**config.mk**
```make
export PLATFORM = ihp-sg13g2
export DESIGN_NAME = conv_ctrl_flat
export DESIGN_NICKNAME = d
export VERILOG_FILES = /design/src/rtl/conv_ctrl_if.sv /design/src/rtl/conv_ctrl.sv /design/src/flat_wrapper.sv
export SDC_FILE = /design/constraint.sdc
export NUM_CORES = 1
export LEC_CHECK = 0
export BUFFER_PORTS_ARGS = -buffer_cell sg13g2_buf_4
export CAP_MARGIN = 20
export CORE_ASPECT_RATIO = 0.7
export CORE_MARGIN = 20
export CORE_UTILIZATION = 35
export DETAILED_ROUTE_END_ITERATION = 12
export HOLD_SLACK_MARGIN = 0.03
export SKIP_CTS_REPAIR_TIMING = 1
export SLEW_MARGIN = 20
export SYNTH_ARGS = -nofsm -noshare
export SYNTH_HDL_FRONTEND = slang
export SYNTH_SLANG_ARGS = --single-unit
```
**constraint.sdc**
```tcl
create_clock -name bus_clk -period 10.2 [get_ports bus_clk]
set_input_delay 1.53 -clock bus_clk [delete_from_list [all_inputs] [get_ports bus_clk]]
set_output_delay 1.53 -clock bus_clk [all_outputs]
set_load 0.02 [all_outputs]
```
**src/rtl/conv_ctrl_if.sv**
```systemverilog
// Host stream and pipeline-control bundle of the convolution controller.
// The master side is the host/pipeline; the slave side is conv_ctrl.
interface conv_ctrl_if;
  logic        user_w_config_wren;
  logic [31:0] user_w_config_data;
  logic        user_w_config_open;
  logic [4:0]  user_config_addr;
  logic        user_config_addr_update;
  logic        user_w_config_full;
  logic        user_w_command_wren;
  logic [7:0]  user_w_command_data;
  logic        user_w_command_open;
  logic        user_w_command_full;
  logic        out_word_valid;
  logic        user_r_read_32_open;
  logic        user_r_read_32_eof;
  logic [11:0] cfg_width;
  logic [11:0] cfg_height;
  logic [7:0]  cfg_n_kernels;
  logic [4:0]  cfg_shift;
  logic        pipe_start;
  logic        pipe_abort;
  logic        busy;
  logic        cfg_err;

  modport master (
    output user_w_config_wren, user_w_config_data, user_w_config_open,
           user_config_addr, user_config_addr_update,
           user_w_command_wren, user_w_command_data, user_w_command_open,
           out_word_valid, user_r_read_32_open,
    input  user_w_config_full, user_w_command_full, user_r_read_32_eof,
           cfg_width, cfg_height, cfg_n_kernels, cfg_shift,
           pipe_start, pipe_abort, busy, cfg_err
  );

  modport slave (
    input  user_w_config_wren, user_w_config_data, user_w_config_open,
           user_config_addr, user_config_addr_update,
           user_w_command_wren, user_w_command_data, user_w_command_open,
           out_word_valid, user_r_read_32_open,
    output user_w_config_full, user_w_command_full, user_r_read_32_eof,
           cfg_width, cfg_height, cfg_n_kernels, cfg_shift,
           pipe_start, pipe_abort, busy, cfg_err
  );
endinterface

```
**src/rtl/conv_ctrl.sv**
```systemverilog
// Convolution job controller: config register file, start/abort command decode,
// job-size computation and result-word counting with end-of-frame to the host.
module conv_ctrl (
  input  logic       bus_clk,
  input  logic       bus_rst_n,
  conv_ctrl_if.slave bus
);
  typedef enum logic [2:0] {
    IDLE  = 3'd0,
    CALC1 = 3'd1,
    CALC2 = 3'd2,
    RUN   = 3'd3,
    DONE  = 3'd4
  } state_t;

  localparam logic [7:0] CMD_START = 8'h01;
  localparam logic [7:0] CMD_ABORT = 8'h02;

  logic [1:0]  r_rst_sync;
  logic        w_rst_n;
  state_t      r_state;
  state_t      w_next;
  logic [11:0] r_cfg_width;
  logic [11:0] r_cfg_height;
  logic [7:0]  r_cfg_n_kernels;
  logic [4:0]  r_cfg_shift;
  logic        r_cfg_err;
  logic [23:0] r_wh;
  logic [31:0] r_total;
  logic [31:0] r_count;
  logic        r_pipe_start;
  logic        r_pipe_abort;
  logic        r_eof;
  logic        r_busy;
  logic        w_start;
  logic        w_abort;
  logic        w_last;
  logic [23:0] w_wh;
  logic [31:0] w_total;
  logic        w_unused;

  // Reset asserts immediately but releases only after two clock edges.
  always_ff @(posedge bus_clk or negedge bus_rst_n) begin
    if (!bus_rst_n) begin
      r_rst_sync <= 2'b00;
    end else begin
      r_rst_sync <= {r_rst_sync[0], 1'b1};
    end
  end
  assign w_rst_n = r_rst_sync[1];

  assign w_start = bus.user_w_command_wren && (bus.user_w_command_data == CMD_START);
  assign w_abort = bus.user_w_command_wren && (bus.user_w_command_data == CMD_ABORT);
  assign w_last  = bus.out_word_valid && ((r_count + 32'd1) == r_total);
  assign w_wh    = {12'd0, r_cfg_width} * {12'd0, r_cfg_height};
  assign w_total = {8'd0, r_wh} * {24'd0, r_cfg_n_kernels};

  // Next-state decode; an abort outside IDLE overrides every other transition.
  always_comb begin
    w_next = r_state;
    if (w_abort && (r_state != IDLE)) begin
      w_next = IDLE;
    end else begin
      case (r_state)
        IDLE:    w_next = w_start ? CALC1 : IDLE;
        CALC1:   w_next = CALC2;
        CALC2:   w_next = (w_total != 32'd0) ? RUN : DONE;
        RUN:     w_next = w_last ? DONE : RUN;
        DONE:    w_next = bus.user_r_read_32_open ? DONE : IDLE;
        default: w_next = IDLE;
      endcase
    end
  end

  // FSM state, job arithmetic, word counter and registered control outputs.
  always_ff @(posedge bus_clk or negedge w_rst_n) begin
    if (!w_rst_n) begin
      r_state      <= IDLE;
      r_wh         <= 24'd0;
      r_total      <= 32'd0;
      r_count      <= 32'd0;
      r_pipe_start <= 1'b0;
      r_pipe_abort <= 1'b0;
      r_eof        <= 1'b0;
      r_busy       <= 1'b0;
    end else begin
      r_state      <= w_next;
      r_busy       <= (w_next != IDLE);
      r_eof        <= (w_next == DONE);
      r_pipe_start <= (r_state == CALC2) && (w_next == RUN);
      r_pipe_abort <= w_abort && (r_state != IDLE);
      if (r_state == CALC1) begin
        r_wh <= w_wh;
      end
      if (r_state == CALC2) begin
        r_total <= w_total;
      end
      if (w_next == IDLE) begin
        r_count <= 32'd0;
      end else if ((r_state == RUN) && bus.out_word_valid) begin
        r_count <= r_count + 32'd1;
      end
    end
  end

  // Config writes land only while idle; a write arriving mid-job is dropped and flagged.
  always_ff @(posedge bus_clk or negedge w_rst_n) begin
    if (!w_rst_n) begin
      r_cfg_width     <= 12'd0;
      r_cfg_height    <= 12'd0;
      r_cfg_n_kernels <= 8'd0;
      r_cfg_shift     <= 5'd0;
      r_cfg_err       <= 1'b0;
    end else begin
      if (bus.user_w_config_wren) begin
        if (r_state == IDLE) begin
          case (bus.user_config_addr)
            5'd0:    r_cfg_width     <= bus.user_w_config_data[11:0];
            5'd1:    r_cfg_height    <= bus.user_w_config_data[11:0];
            5'd2:    r_cfg_n_kernels <= bus.user_w_config_data[7:0];
            5'd3:    r_cfg_shift     <= bus.user_w_config_data[4:0];
            default: r_cfg_width     <= r_cfg_width;
          endcase
        end else begin
          r_cfg_err <= 1'b1;
        end
      end
      if ((r_state == IDLE) && w_start) begin
        r_cfg_err <= 1'b0;
      end
    end
  end

  assign bus.user_w_config_full  = 1'b0;
  assign bus.user_w_command_full = 1'b0;
  assign bus.user_r_read_32_eof  = r_eof;
  assign bus.cfg_width           = r_cfg_width;
  assign bus.cfg_height          = r_cfg_height;
  assign bus.cfg_n_kernels       = r_cfg_n_kernels;
  assign bus.cfg_shift           = r_cfg_shift;
  assign bus.pipe_start          = r_pipe_start;
  assign bus.pipe_abort          = r_pipe_abort;
  assign bus.busy                = r_busy;
  assign bus.cfg_err             = r_cfg_err;

  assign w_unused = &{1'b0, bus.user_w_config_open, bus.user_config_addr_update,
                      bus.user_w_command_open, bus.user_w_config_data[31:12]};
endmodule

```
**src/flat_wrapper.sv**
```systemverilog
// flat-port wrapper written by rule: the top's interface ports become plain ports
module conv_ctrl_flat 
  (bus_clk, bus_rst_n, bus_user_w_config_wren, bus_user_w_config_data, bus_user_w_config_open, bus_user_config_addr, bus_user_config_addr_update, bus_user_w_command_wren, bus_user_w_command_data, bus_user_w_command_open, bus_out_word_valid, bus_user_r_read_32_open, bus_user_w_config_full, bus_user_w_command_full, bus_user_r_read_32_eof, bus_cfg_width, bus_cfg_height, bus_cfg_n_kernels, bus_cfg_shift, bus_pipe_start, bus_pipe_abort, bus_busy, bus_cfg_err);
  conv_ctrl_if bus_i ();
  input  logic bus_clk;
  input  logic bus_rst_n;
  input wire logic [$bits(bus_i.user_w_config_wren)-1:0] bus_user_w_config_wren;
  input wire logic [$bits(bus_i.user_w_config_data)-1:0] bus_user_w_config_data;
  input wire logic [$bits(bus_i.user_w_config_open)-1:0] bus_user_w_config_open;
  input wire logic [$bits(bus_i.user_config_addr)-1:0] bus_user_config_addr;
  input wire logic [$bits(bus_i.user_config_addr_update)-1:0] bus_user_config_addr_update;
  input wire logic [$bits(bus_i.user_w_command_wren)-1:0] bus_user_w_command_wren;
  input wire logic [$bits(bus_i.user_w_command_data)-1:0] bus_user_w_command_data;
  input wire logic [$bits(bus_i.user_w_command_open)-1:0] bus_user_w_command_open;
  input wire logic [$bits(bus_i.out_word_valid)-1:0] bus_out_word_valid;
  input wire logic [$bits(bus_i.user_r_read_32_open)-1:0] bus_user_r_read_32_open;
  output wire logic [$bits(bus_i.user_w_config_full)-1:0] bus_user_w_config_full;
  output wire logic [$bits(bus_i.user_w_command_full)-1:0] bus_user_w_command_full;
  output wire logic [$bits(bus_i.user_r_read_32_eof)-1:0] bus_user_r_read_32_eof;
  output wire logic [$bits(bus_i.cfg_width)-1:0] bus_cfg_width;
  output wire logic [$bits(bus_i.cfg_height)-1:0] bus_cfg_height;
  output wire logic [$bits(bus_i.cfg_n_kernels)-1:0] bus_cfg_n_kernels;
  output wire logic [$bits(bus_i.cfg_shift)-1:0] bus_cfg_shift;
  output wire logic [$bits(bus_i.pipe_start)-1:0] bus_pipe_start;
  output wire logic [$bits(bus_i.pipe_abort)-1:0] bus_pipe_abort;
  output wire logic [$bits(bus_i.busy)-1:0] bus_busy;
  output wire logic [$bits(bus_i.cfg_err)-1:0] bus_cfg_err;
  assign bus_i.user_w_config_wren = bus_user_w_config_wren;
  assign bus_i.user_w_config_data = bus_user_w_config_data;
  assign bus_i.user_w_config_open = bus_user_w_config_open;
  assign bus_i.user_config_addr = bus_user_config_addr;
  assign bus_i.user_config_addr_update = bus_user_config_addr_update;
  assign bus_i.user_w_command_wren = bus_user_w_command_wren;
  assign bus_i.user_w_command_data = bus_user_w_command_data;
  assign bus_i.user_w_command_open = bus_user_w_command_open;
  assign bus_i.out_word_valid = bus_out_word_valid;
  assign bus_i.user_r_read_32_open = bus_user_r_read_32_open;
  assign bus_user_w_config_full = bus_i.user_w_config_full;
  assign bus_user_w_command_full = bus_i.user_w_command_full;
  assign bus_user_r_read_32_eof = bus_i.user_r_read_32_eof;
  assign bus_cfg_width = bus_i.cfg_width;
  assign bus_cfg_height = bus_i.cfg_height;
  assign bus_cfg_n_kernels = bus_i.cfg_n_kernels;
  assign bus_cfg_shift = bus_i.cfg_shift;
  assign bus_pipe_start = bus_i.pipe_start;
  assign bus_pipe_abort = bus_i.pipe_abort;
  assign bus_busy = bus_i.busy;
  assign bus_cfg_err = bus_i.cfg_err;
  conv_ctrl u_core (.bus_clk(bus_clk), .bus_rst_n(bus_rst_n), .bus(bus_i));
endmodule
```
==> results of run 1 <==
-- worst register-to-register path: stages (launching register included) --
cell      delay, ns
dfrbpq_1       0.30
buf_1          0.21
buf_1          0.23
buf_1          0.19
nand2_1        0.16
o21ai_1        0.28
xnor2_1        0.18
nand3_1        0.15
and2_1         0.13
xnor2_1        0.14
nand3_1        0.14
a221oi_1       0.18
a221oi_1       0.10
o21ai_1        0.35
nand4_1        0.32
and4_1         0.25
nor2_2         0.13
xnor2_1        0.15
nor3_1         0.22
nand4_1        0.20
or4_1          0.24
or4_1          0.27
o21ai_1        0.11
nor2b_1        0.11
-- final cells by class --
type                    instances  area, um2  area share, %
clock inverters                 6       32.7         0.0816
tie cells                       3       21.8         0.0544
repair buffers                260       2410           6.02
multi-input cells            2750      28400           70.9
clock buffers                  49       2220           5.55
flip-flops and latches        134       6560           16.4
inverters                      74        405           1.01
-- per-stage QoR --
step | instance area [um2] | hold WS (ns) | setup slack (ns)
6_report | 40000 | 0.187 | 5.32
5_1_grt | 40000 | 0.185 | 4.88
4_1_cts | 40000 | 0.182 | 5.41
3_5_place_dp | 37800 | 0.184 | 5.42
3_3_place_gp | 37800 | 0.185 | 5.49
2_1_floorplan | 38700 | 0.184 | 6.64
-- where the power goes --
group          internal (mW)  total (mW)  switching [mW]
registers              0.885       0.997           0.112
logic                   1.33        3.29            1.96
clock network          0.697       0.953           0.253
total                   2.91        5.24            2.33
-- cell usage in the layout (no fill, tap or decap), types with 2 or more instances in the layout --
master and instances:
a21o_1 74, a21oi_1 173, a21oi_2 2, a221oi_1 33, a22oi_1 75, and2_1 92
and3_1 27, and4_1 12, buf_1 188, buf_16 49, buf_4 72, dfrbpq_1 134
inv_1 79, mux2_1 61, nand2_1 572, nand2_2 10, nand2b_1 71, nand3_1 91
nand3b_1 13, nand4_1 63, nor2_1 223, nor2_2 2, nor2b_1 69, nor3_1 50
nor4_1 20, nor4_2 2, o21ai_1 328, or2_1 74, or3_1 7, or4_1 10
tielo 2, xnor2_1 407, xor2_1 187
-- layer usage --
layer   global-route usage (%)  part of all wire (%)  up-vias
Metal3                    12.5                    49      224
Metal2                    14.6                    50     9150
Metal1                       -                     -    10900
Metal4                  0.0179                   1.6        2
Metal5                  0.0122                 0.048        -
-- final timing paths --
kind / from / to / cells past startpoint
setup / recovery: u_core.bus.cfg_n_kernels[2]$_DFFE_PN0P_ / u_core.bus.user_r_read_32_eof$_DFF_PN0_ / 23
hold / removal: u_core.r_rst_sync[0]$_DFF_PN0_ / u_core.r_rst_sync[1]$_DFF_PN0_ / 0
setup reg to reg: u_core.bus.cfg_n_kernels[2]$_DFFE_PN0P_ / u_core.bus.user_r_read_32_eof$_DFF_PN0_ / 23
hold reg to reg: u_core.r_rst_sync[0]$_DFF_PN0_ / u_core.r_rst_sync[1]$_DFF_PN0_ / 0
max in group asynchronous: u_core.r_rst_sync[1]$_DFF_PN0_ / u_core.bus.cfg_shift[1]$_DFFE_PN0P_ / 5
min in group asynchronous: u_core.r_rst_sync[1]$_DFF_PN0_ / u_core.r_count[12]$_DFFE_PN0P_ / 0
-- registers in the layout, summed over array words and instances, names as in the netlist --
register and cells:
u_core.bus.busy 1, u_core.bus.cfg_err 1, u_core.bus.cfg_height 12, u_core.bus.cfg_n_kernels 8, u_core.bus.cfg_shift 5, u_core.bus.cfg_width 12, u_core.bus.pipe_abort 1, u_core.bus.pipe_start 1
u_core.bus.user_r_read_32_eof 1, u_core.r_count 32, u_core.r_rst_sync 2, u_core.r_state 2, u_core.r_total 32, u_core.r_wh 24
-- cells by family after synthesis --
group	count (synthesis)	share of synthesized area (%)
AOI/OAI and AO/OA	685	17.6
other	2	0.0376
and+or+nand+nor	1410	30.7
DFF	134	17.0
muxes	61	2.86
xor gates and xnor gates	594	22.3
buffers and inverters	409	9.52
-- synthesized netlist by cell type (8+ instances only) --
master / number
and4_1: 12
and3_1: 27
buf_1: 249
buf_2: 42
nor3_1: 50
dfrbpq_1: 134
xor2_1: 187
nor2b_1: 69
nand2_2: 10
a22oi_1: 75
a21oi_1: 173
inv_1: 73
or2_1: 74
nor2_1: 223
and2_1: 92
xnor2_1: 407
nand2_1: 572
buf_16: 8
o21ai_1: 328
buf_4: 14
mux2_1: 61
or4_1: 10
nand2b_1: 71
a221oi_1: 33
a21o_1: 74
nand3_1: 91
nand3b_1: 13
buf_8: 22
nor4_1: 20
nand4_1: 63
==> metrics.md, run 1 <==
| Metric | Value |
|---|---|
| Run status | complete, but fails checks |
| Violated checks | max-fanout violations |
| Type of the worst setup path | flop to flop |
| Pleak | between 4000 and 5000 nW |
| Maximum cell stage delay along the critical path | ~0.35 ns |
| Library cell contributing the largest single delay on the critical path | o21ai_1 |
| PD cells | 131 nW/um2 |
| Floorplan die area | 139000 um2 |
| Setup-failing EPs final | 0 |
| Top cells by area in the synthesized netlist | dfrbpq_1 17%, xnor2_1 15%, nand2_1 11% |
| Clock transition time at the flip-flop clock pins of the worst setup and hold paths | 0.02 ns |
| Largest net degree at the start of global routing | 17 |
| Initial core utilization | around 36% |
| CP Launch Type | flop |
| Required arrival time at the worst endpoint | 10.38 ns |
| Endpoint class of the critical path | flop |
| Clk sink count | roughly 130 |
| Gate count of the mapped netlist | roughly 3300 |
| Antenna Cells | 0 |
| Library cell occupying the most area in the post-synthesis netlist | dfrbpq_1 |
| Transition time at the pin with the least slew margin | 0.841 ns |
| Pins over their fanout limit | 1 |
| Library cell used as clock root buffer | buf_16 |
| Clock period minus worst slack | 4.88 ns |
| Number of placement rows | 72 |
| Clock Latency Late Sink | 0.30 ns |
| Routed length on Metal2 | around 37000 um |
| Core box area | 108000 um2 |
| Critical path fanouts, max | 8 |
| First-pass GRT wire length | 120000 um |
| Main flop type after synthesis | dfrbpq_1 |
| Maximum number of buffers from clock root to sink | 3 |
| Number of top-level design ports | 98 |
| Area fraction of the dominant cell type after synthesis | 17.0% |
| Detailed-routed wire length on Metal3 | 35700 um |
| Unique cell type count in the Yosys netlist | 39 |
| H-Tree Depth | 5 |
| Mapped cell area | 38600 um2 |
| Worst setup slack for register-to-register paths | around 5.3 ns |
| Area delta synth->final | 3.62% |
| Yosys warnings | 1 |
| DP Wirelength | 60500 um |
| Average footprint of a synthesized cell | 11.7 um2 |
| Synth Register Bits | 134 |
| # DRC | 0 |
| F_max | 0.205 GHz |
| Via-per-instance ratio | 6.19 |
| Fill cell total of the finished layout | 7108 |
| Antenna violations before repair | 0 |
| Number of optimization iterations in the first detailed-route pass | 4 |
| Number of nets in the layout | ~3300 |
| Metal4 wirelength from detailed routing | around 1200 um |
| Total Power Consumption | 5.24 mW |
| Weighted congestion at the end of routability-driven global placement | 0.457 |
| Number of global-route vias before repair | 20400 |
| Well Taps | 0 |
| TritonCTS clock tree | built |
| Sequential cell area fraction in the yosys report | 17.0% |
| Die height | approximately 320 um |
| Max-slew violation total from the final report | 0 |
| Bufs and invs on worst path | 3 |
| X dimension of the die | about 440 um |
| DR iter-0 viols | 773 |
| Worst min-delay path class | flop to flop |
| Worst clock skew | 0.0142 ns |
| Routed WL per cell | 22.4 um |
| Count of placed standard cells in the final layout, fillers left out | 3276 |
| Total placed cells including tap cells | 3221 |
| CP Data Arrival Time | 5.05 ns |
| Final-layout setup total negative slack | 0 ns |
| Remaining global-route overflow | 0 |
| Final core utilization | between 30% and 40% |
| Reported max-cap violation count | 0 |
| Crit path cell chain | buf_1 -> buf_1 -> buf_1 -> nand2_1 -> o21ai_1 -> xnor2_1 -> nand3_1 -> and2_1 -> xnor2_1 -> nand3_1 -> a221oi_1 -> a221oi_1 -> o21ai_1 -> nand4_1 -> and4_1 -> nor2_2 -> xnor2_1 -> nor3_1 -> nand4_1 -> or4_1 -> or4_1 -> o21ai_1 -> nor2b_1 |
| TritonCTS buffer count | 49 |
| Global routing usage summed across all routing layers | 6.76% |
| Total vias in the final route | ~20000 |
| Crit path max-delay family | simple AND/OR/NAND/NOR gates |
| Worst vdd ir | slightly below 0.005 V |
| Buffers added on ports | 72 |
| Rel. slew slack | 66.5% |
| Routed wire length | 73400 um |
| Setup repair after global routing missed its margin | false |
| Share of final-layout standard cells stronger than drive strength 1 | about 4.3% |
| Number of endpoints with negative hold slack in the final report | 0 |
| Antenna Nets Post-Route | 0 |
| Period utilization | 47.8% |
(Power assumes the default switching activity.)
==> inputs of run 2 (changes only) <==
Settings changed: ABC_AREA set to 1.
Clock period 10.2 ns to 5.1 ns, I/O delays scaled along.
==> metrics.md, run 2 <==
| Metric | Value |
|---|---|
| Antenna Cells | 0 |
| Endpoint class of the critical path | flop |
| Via-per-instance ratio | 5.40 |
| Remaining global-route overflow | 0 |
| Average footprint of a synthesized cell | ~11 um2 |
| Transition time at the pin with the least slew margin | 0.874 ns |
| Library cell used as clock root buffer | buf_16 |
| CP Data Arrival Time | 4.69 ns |
| Floorplan die area | 118000 um2 |
| # DRC | 0 |
| Multiplexer area fraction after synthesis | 0.564% |
| Share of final-layout standard cells stronger than drive strength 1 | 8.01% |
| Crit path max-delay family | simple AND/OR/NAND/NOR gates |
| Top-count cell post-synth | nand2_1 |
| Setup slack after placement | 0.380 ns |
| Run status | complete, but fails checks |
| Reported max-cap violation count | 0 |
| TritonCTS buffer count | 49 |
| Core box area | 90300 um2 |
| Worst path most repeated cell | nor2_2 |
| Most frequent cells after synthesis | 626 x nand2_1, 326 x inv_1, 307 x xnor2_1 |
| Antenna violations before repair | 0 |
| Synth Register Bits | 134 |
| Worst min-delay path class | flop to flop |
| Number of placement rows | 66 |
| Registers with the highest flip-flop counts | u_core.r_count (32), u_core.r_total (32), u_core.r_wh (24) |
| Post-synthesis share of cell area spent on xor and xnor gates | roughly a quarter |
| PD cells | roughly 230 nW/um2 |
| Number of global-route vias before repair | 16500 |
| Number of optimization iterations in the first detailed-route pass | 4 |
| Gate count of the mapped netlist | 2858 |
| Maximum cell stage delay along the critical path | 0.22 ns |
| DR iter-0 viols | 462 |
| Worst vdd ir | 0.0121 V |
| Clock period minus worst slack | ~4.5 ns |
| Well Taps | 0 |
| Main flop type after synthesis | dfrbpq_1 |
| Routed wire length | 57600 um |
| Library cell occupying the most area in the post-synthesis netlist | dfrbpq_1 |
| Max-slew violation total from the final report | 0 |
| Total Power Consumption | 8.03 mW |
| Clock transition time at the flip-flop clock pins of the worst setup and hold paths | 0.02 ns |
| Clk sink count | between 100 and 150 |
| Global routing usage summed across all routing layers | approximately 6.5% |
| X dimension of the die | 402 um |
| Required arrival time at the worst endpoint | 5.28 ns |
| CP Launch Type | flop |
| Antenna Nets Post-Route | 0 |
| Rel. slew slack | 65.2% |
| Yosys warnings | 1 |
| First-pass GRT wire length | 95500 um |
| Top cells by area in the synthesized netlist | dfrbpq_1 20%, nand2_1 14%, xnor2_1 14% |
| Largest net degree at the start of global routing | 17 |
| TritonCTS clock tree | built |
| Setup slack after layout | 0.593 ns |
| Violated checks | max-fanout violations |
| Number of nets in the layout | 3035 |
| Total vias in the final route | 16100 |
| Weighted congestion at the end of routability-driven global placement | about 0.45 |
| Die height | 294 um |
| Most common cell after layout, fill and taps aside | nand2_1 |
| Library cell contributing the largest single delay on the critical path | dfrbpq_1 |
| Simple logic cell fraction of the synthesized area | 31.3% |
| Initial core utilization | 35.6% |
| Fill cell total of the finished layout | 5923 |
| Post-synthesis compound-gate area fraction | 12.2% |
| Number of endpoints with negative hold slack in the final report | 0 |
| Area fraction of the dominant cell type after synthesis | around a fifth |
| Buffers added on ports | 72 |
| Critical path fanouts, max | 7 |
| Final core utilization | 39.0% |
| Setup-failing EPs final | 0 |
| Number of top-level design ports | 98 |
| Worst clock skew | 0.00911 ns |
| Type of the worst setup path | flop to flop |
| Final-layout setup total negative slack | 0 ns |
| Mapped cell area | 32200 um2 |
| H-Tree Depth | 5 |
| Clock Latency Late Sink | 0.29 ns |
| Pins over their fanout limit | 1 |
| Dominant combinational cell family by area after synthesis | simple AND/OR/NAND/NOR gates |
| Area delta synth->final | 9.44% |
| F_max | approximately 0.22 GHz |
| Most frequent cells in the layout | 626 x nand2_1, 332 x inv_1, 307 x xnor2_1 |
| Period utilization | about 88% |
| Sequential cell area fraction in the yosys report | approximately 20% |
| Bufs and invs on worst path | 25 |
| Standard cell area after detailed placement | about 33000 um2 |
| Maximum number of buffers from clock root to sink | 3 |
| DP Wirelength | just under 50000 um |
| Unique cell type count in the Yosys netlist | 36 |
| Non-Filler Cell Area, Final | between 30000 and 40000 um2 |
| Routed WL per cell | 19.3 um |
| Pleak | 3600 nW |
## run 2: cells by family after synthesis
kind of cell    Yosys count
mux                      10
flops                   134
other cells               2
simple gates           1254
xor+xnor                561
compound gates          411
buf+inv                 486
## run 2: worst register-to-register path, delay by kind of cell (launching register included)
family,cells,stage delay [ns]
buffers and inverters,25,1.13
xor gates and xnor gates,2,0.30
and+or+nand+nor,33,2.62
AOI/OAI and AO/OA,1,0.17
DFF,1,0.22
## run 2: path summary, 6_finish.rpt
path,cells after the start,startpoint,slack (ns),to
max reg2reg,61,u_core.r_count[0]$_DFFE_PN0P_,0.59,u_core.r_count[30]$_DFFE_PN0P_
min reg2reg,0,u_core.r_rst_sync[0]$_DFF_PN0_,0.19,u_core.r_rst_sync[1]$_DFF_PN0_
max,61,u_core.r_count[0]$_DFFE_PN0P_,0.59,u_core.r_count[30]$_DFFE_PN0P_
min in group asynchronous,0,u_core.r_rst_sync[1]$_DFF_PN0_,0.43,u_core.r_count[25]$_DFFE_PN0P_
min,0,u_core.r_rst_sync[0]$_DFF_PN0_,0.19,u_core.r_rst_sync[1]$_DFF_PN0_
max in group asynchronous,4,u_core.r_rst_sync[1]$_DFF_PN0_,3.66,u_core.bus.cfg_width[2]$_DFFE_PN0P_
## run 2: cell type report
cell class                      instances  area (um2)  share of cell area (%)
Clock buffer                           49        2220                    6.31
Timing Repair Buffer                  206        2090                    5.94
Multi-Input combinational cell       2236       22300                    63.4
Tie cell                                3        21.8                  0.0618
Inverter                              351        1960                    5.56
Sequential cell                       134        6560                    18.6
Clock inverter                          6        32.7                  0.0927
## run 2: routing by layer
layer	GRT usage [%]	wire length, um	vias up
Metal1	-	-	9093
Metal2	14.1	29300	6853
Metal3	11.8	27300	159
Metal4	0.0537	1030	2
Metal5	0	3	-
## run 2: stage by stage
| stage | hold slack (ns) | std cells |
|---|---|---|
| 2_1_floorplan | 0.184 | 2859 |
| 3_3_place_gp | 0.186 | 2926 |
| 3_5_place_dp | 0.184 | 2926 |
| 4_1_cts | 0.190 | 2981 |
| 5_1_grt | 0.192 | 2985 |
| 6_report | 0.190 | 2985 |
## run 2: power by group
part / internal [mW] / switching (mW)
Clock: 1.39 / 0.496
Combinational: 1.76 / 2.25
Sequential: 1.90 / 0.232
==> inputs of run 3 (changes only) <==
Settings changed: CORE_MARGIN 20 to not set.
==> metrics.md, run 3 (synthesis results as in run 2) <==
| Metric | Value |
|---|---|
| Run status | complete, but fails checks |
| Violated checks | max-fanout violations |
| X dimension of the die | 397 um |
| Share of final-layout standard cells stronger than drive strength 1 | 8.03% |
| Routed WL per cell | 19.2 um |
| Weighted congestion at the end of routability-driven global placement | 0.436 |
| Fill cell total of the finished layout | roughly 6000 |
| Global routing usage summed across all routing layers | 6.58% |
| Number of placement rows | 66 |
| Clk sink count | approximately 130 |
| Transition time at the pin with the least slew margin | 0.778 ns |
| Antenna violations before repair | 0 |
| Via-per-instance ratio | ~5.4 |
| Metal4 wirelength from detailed routing | just over 800 um |
| Endpoint class of the critical path | flop |
| Required arrival time at the worst endpoint | ~5.3 ns |
| Setup repair after global routing missed its margin | false |
| Setup slack after placement | roughly 0.36 ns |
| # DRC | 0 |
| H-Tree Depth | 5 |
| Number of optimization iterations in the first detailed-route pass | 5 |
| Pleak | 3590 nW |
| DR iter-0 viols | 587 |
| Worst min-delay path class | flop to flop |
| Final-layout setup total negative slack | 0 ns |
| Number of top-level design ports | 98 |
| Count of placed standard cells in the final layout, fillers left out | 2988 |
| Clock Latency Late Sink | 0.29 ns |
| DP Wirelength | 47800 um |
| Maximum number of buffers from clock root to sink | 3 |
| Worst setup slack for register-to-register paths | 0.57 ns |
| PD cells | 228 nW/um2 |
| Worst vdd ir | 0.00740 V |
| Antenna Cells | 0 |
| Setup slack after layout | 0.572 ns |
| Max-slew violation total from the final report | 0 |
| Detailed-routed wire length on Metal3 | 27600 um |
| Routed length on Metal2 | 29000 um |
| Well Taps | 0 |
| Rel. slew slack | 69.0% |
| Area delta synth->final | 9.43% |
| Largest net degree at the start of global routing | 17 |
| Remaining global-route overflow | 0 |
| Die height | 289 um |
| TritonCTS clock tree | built |
| First-pass GRT wire length | 95100 um |
| Number of global-route vias before repair | around 17000 |
| CP Launch Type | flop |
| Clock transition time at the flip-flop clock pins of the worst setup and hold paths | 0.02 ns |
| Pins over their fanout limit | 1 |
| CP Data Arrival Time | 4.70 ns |
| Clock period minus worst slack | between 4 and 5 ns |
| Registers with the highest flip-flop counts | u_core.r_count (32), u_core.r_total (32), u_core.r_wh (24) |
| Min Hold Slack | 0.190 ns |
| Critical path fanouts, max | 8 |
| Launching element of the worst setup path | u_core.bus.cfg_n_kernels[2]$_DFFE_PN0P_ |
| Most common cell after layout, fill and taps aside | nand2_1 |
| Routed wire length | roughly 57000 um |
| Antenna Nets Post-Route | 0 |
| Initial core utilization | 35.6% |
| Number of nets in the layout | 3038 |
| Most frequent cells in the layout | 626 x nand2_1, 332 x inv_1, 307 x xnor2_1 |
| Reg-to-Reg Start | u_core.bus.cfg_n_kernels[2]$_DFFE_PN0P_ |
| F_max | 0.221 GHz |
| Number of endpoints with negative hold slack in the final report | 0 |
| Maximum cell stage delay along the critical path | 0.24 ns |
| Floorplan die area | 115000 um2 |
| Reported max-cap violation count | 0 |
| Core box area | ~90000 um2 |
| Worst path most repeated cell | nand2_1 |
| Library cell used as clock root buffer | buf_16 |
| Library cell contributing the largest single delay on the critical path | dfrbpq_1 |
| Total vias in the final route | 16200 |
| Setup-failing EPs final | 0 |
| Worst clock skew | 0.00712 ns |
| TritonCTS buffer count | 49 |
| Total placed cells including tap cells | approximately 2900 |
| Period utilization | 88.8% |
| Type of the worst setup path | flop to flop |
| Buffers added on ports | 72 |
| Launch point of the worst hold path | u_core.r_rst_sync[0]$_DFF_PN0_ |
[run 3: per-layer routing]
metal | share of wire, % | GRT usage, % | up-vias
Metal5 | 0 | 0 | -
Metal2 | 50 | 14.4 | 6928
Metal4 | 1.4 | 0.0183 | 0
Metal1 | - | - | 9100
Metal3 | 48 | 12.1 | 133
[run 3: per-stage QoR]
stage,instance area [um2],power [mW],util [%]
final,35200,8.02,39.0
after global routing,35200,8.60,39.0
after CTS,35100,8.03,38.9
after detailed placement,32900,6.11,36.4
after global placement,32900,6.04,36.4
after floorplan,32200,5.48,-
[run 3: final timing paths]
kind / cells after the start / to
min: 0 / u_core.r_rst_sync[1]$_DFF_PN0_
max in group asynchronous: 4 / u_core.r_wh[3]$_DFFE_PN0P_
max reg2reg: 46 / u_core.r_count[18]$_DFFE_PN0P_
max: 46 / u_core.r_count[18]$_DFFE_PN0P_
min reg2reg: 0 / u_core.r_rst_sync[1]$_DFF_PN0_
min in group asynchronous: 0 / u_core.r_total[16]$_DFFE_PN0P_
[run 3: worst max-delay path, delay by kind of cell, from the launching register on]
kind                   cells  cell delay, ns
AO/OA/AOI/OAI              5            0.63
XOR/XNOR                   2            0.23
buffers and inverters      4            0.49
flip-flops                 1            0.24
AND/OR/NAND/NOR           35            2.82
[run 3: area by class of cell]
type / instances / area, um2 / area share [%]
tie cells: 3 / 21.8 / 0.0618
clock buffers: 49 / 2220 / 6.31
repair buffers: 209 / 2080 / 5.92
clock inverters: 6 / 32.7 / 0.0927
inverters: 351 / 1960 / 5.56
flip-flops and latches: 134 / 6570 / 18.7
multi-input cells: 2236 / 22300 / 63.4
[run 3: report_power, final]
part / internal [mW] / switching [mW] / total [mW]
Combinational: 1.75 / 2.25 / 4.00
Sequential: 1.90 / 0.222 / 2.12
Clock: 1.39 / 0.498 / 1.89
Total: 5.04 / 2.97 / 8.02
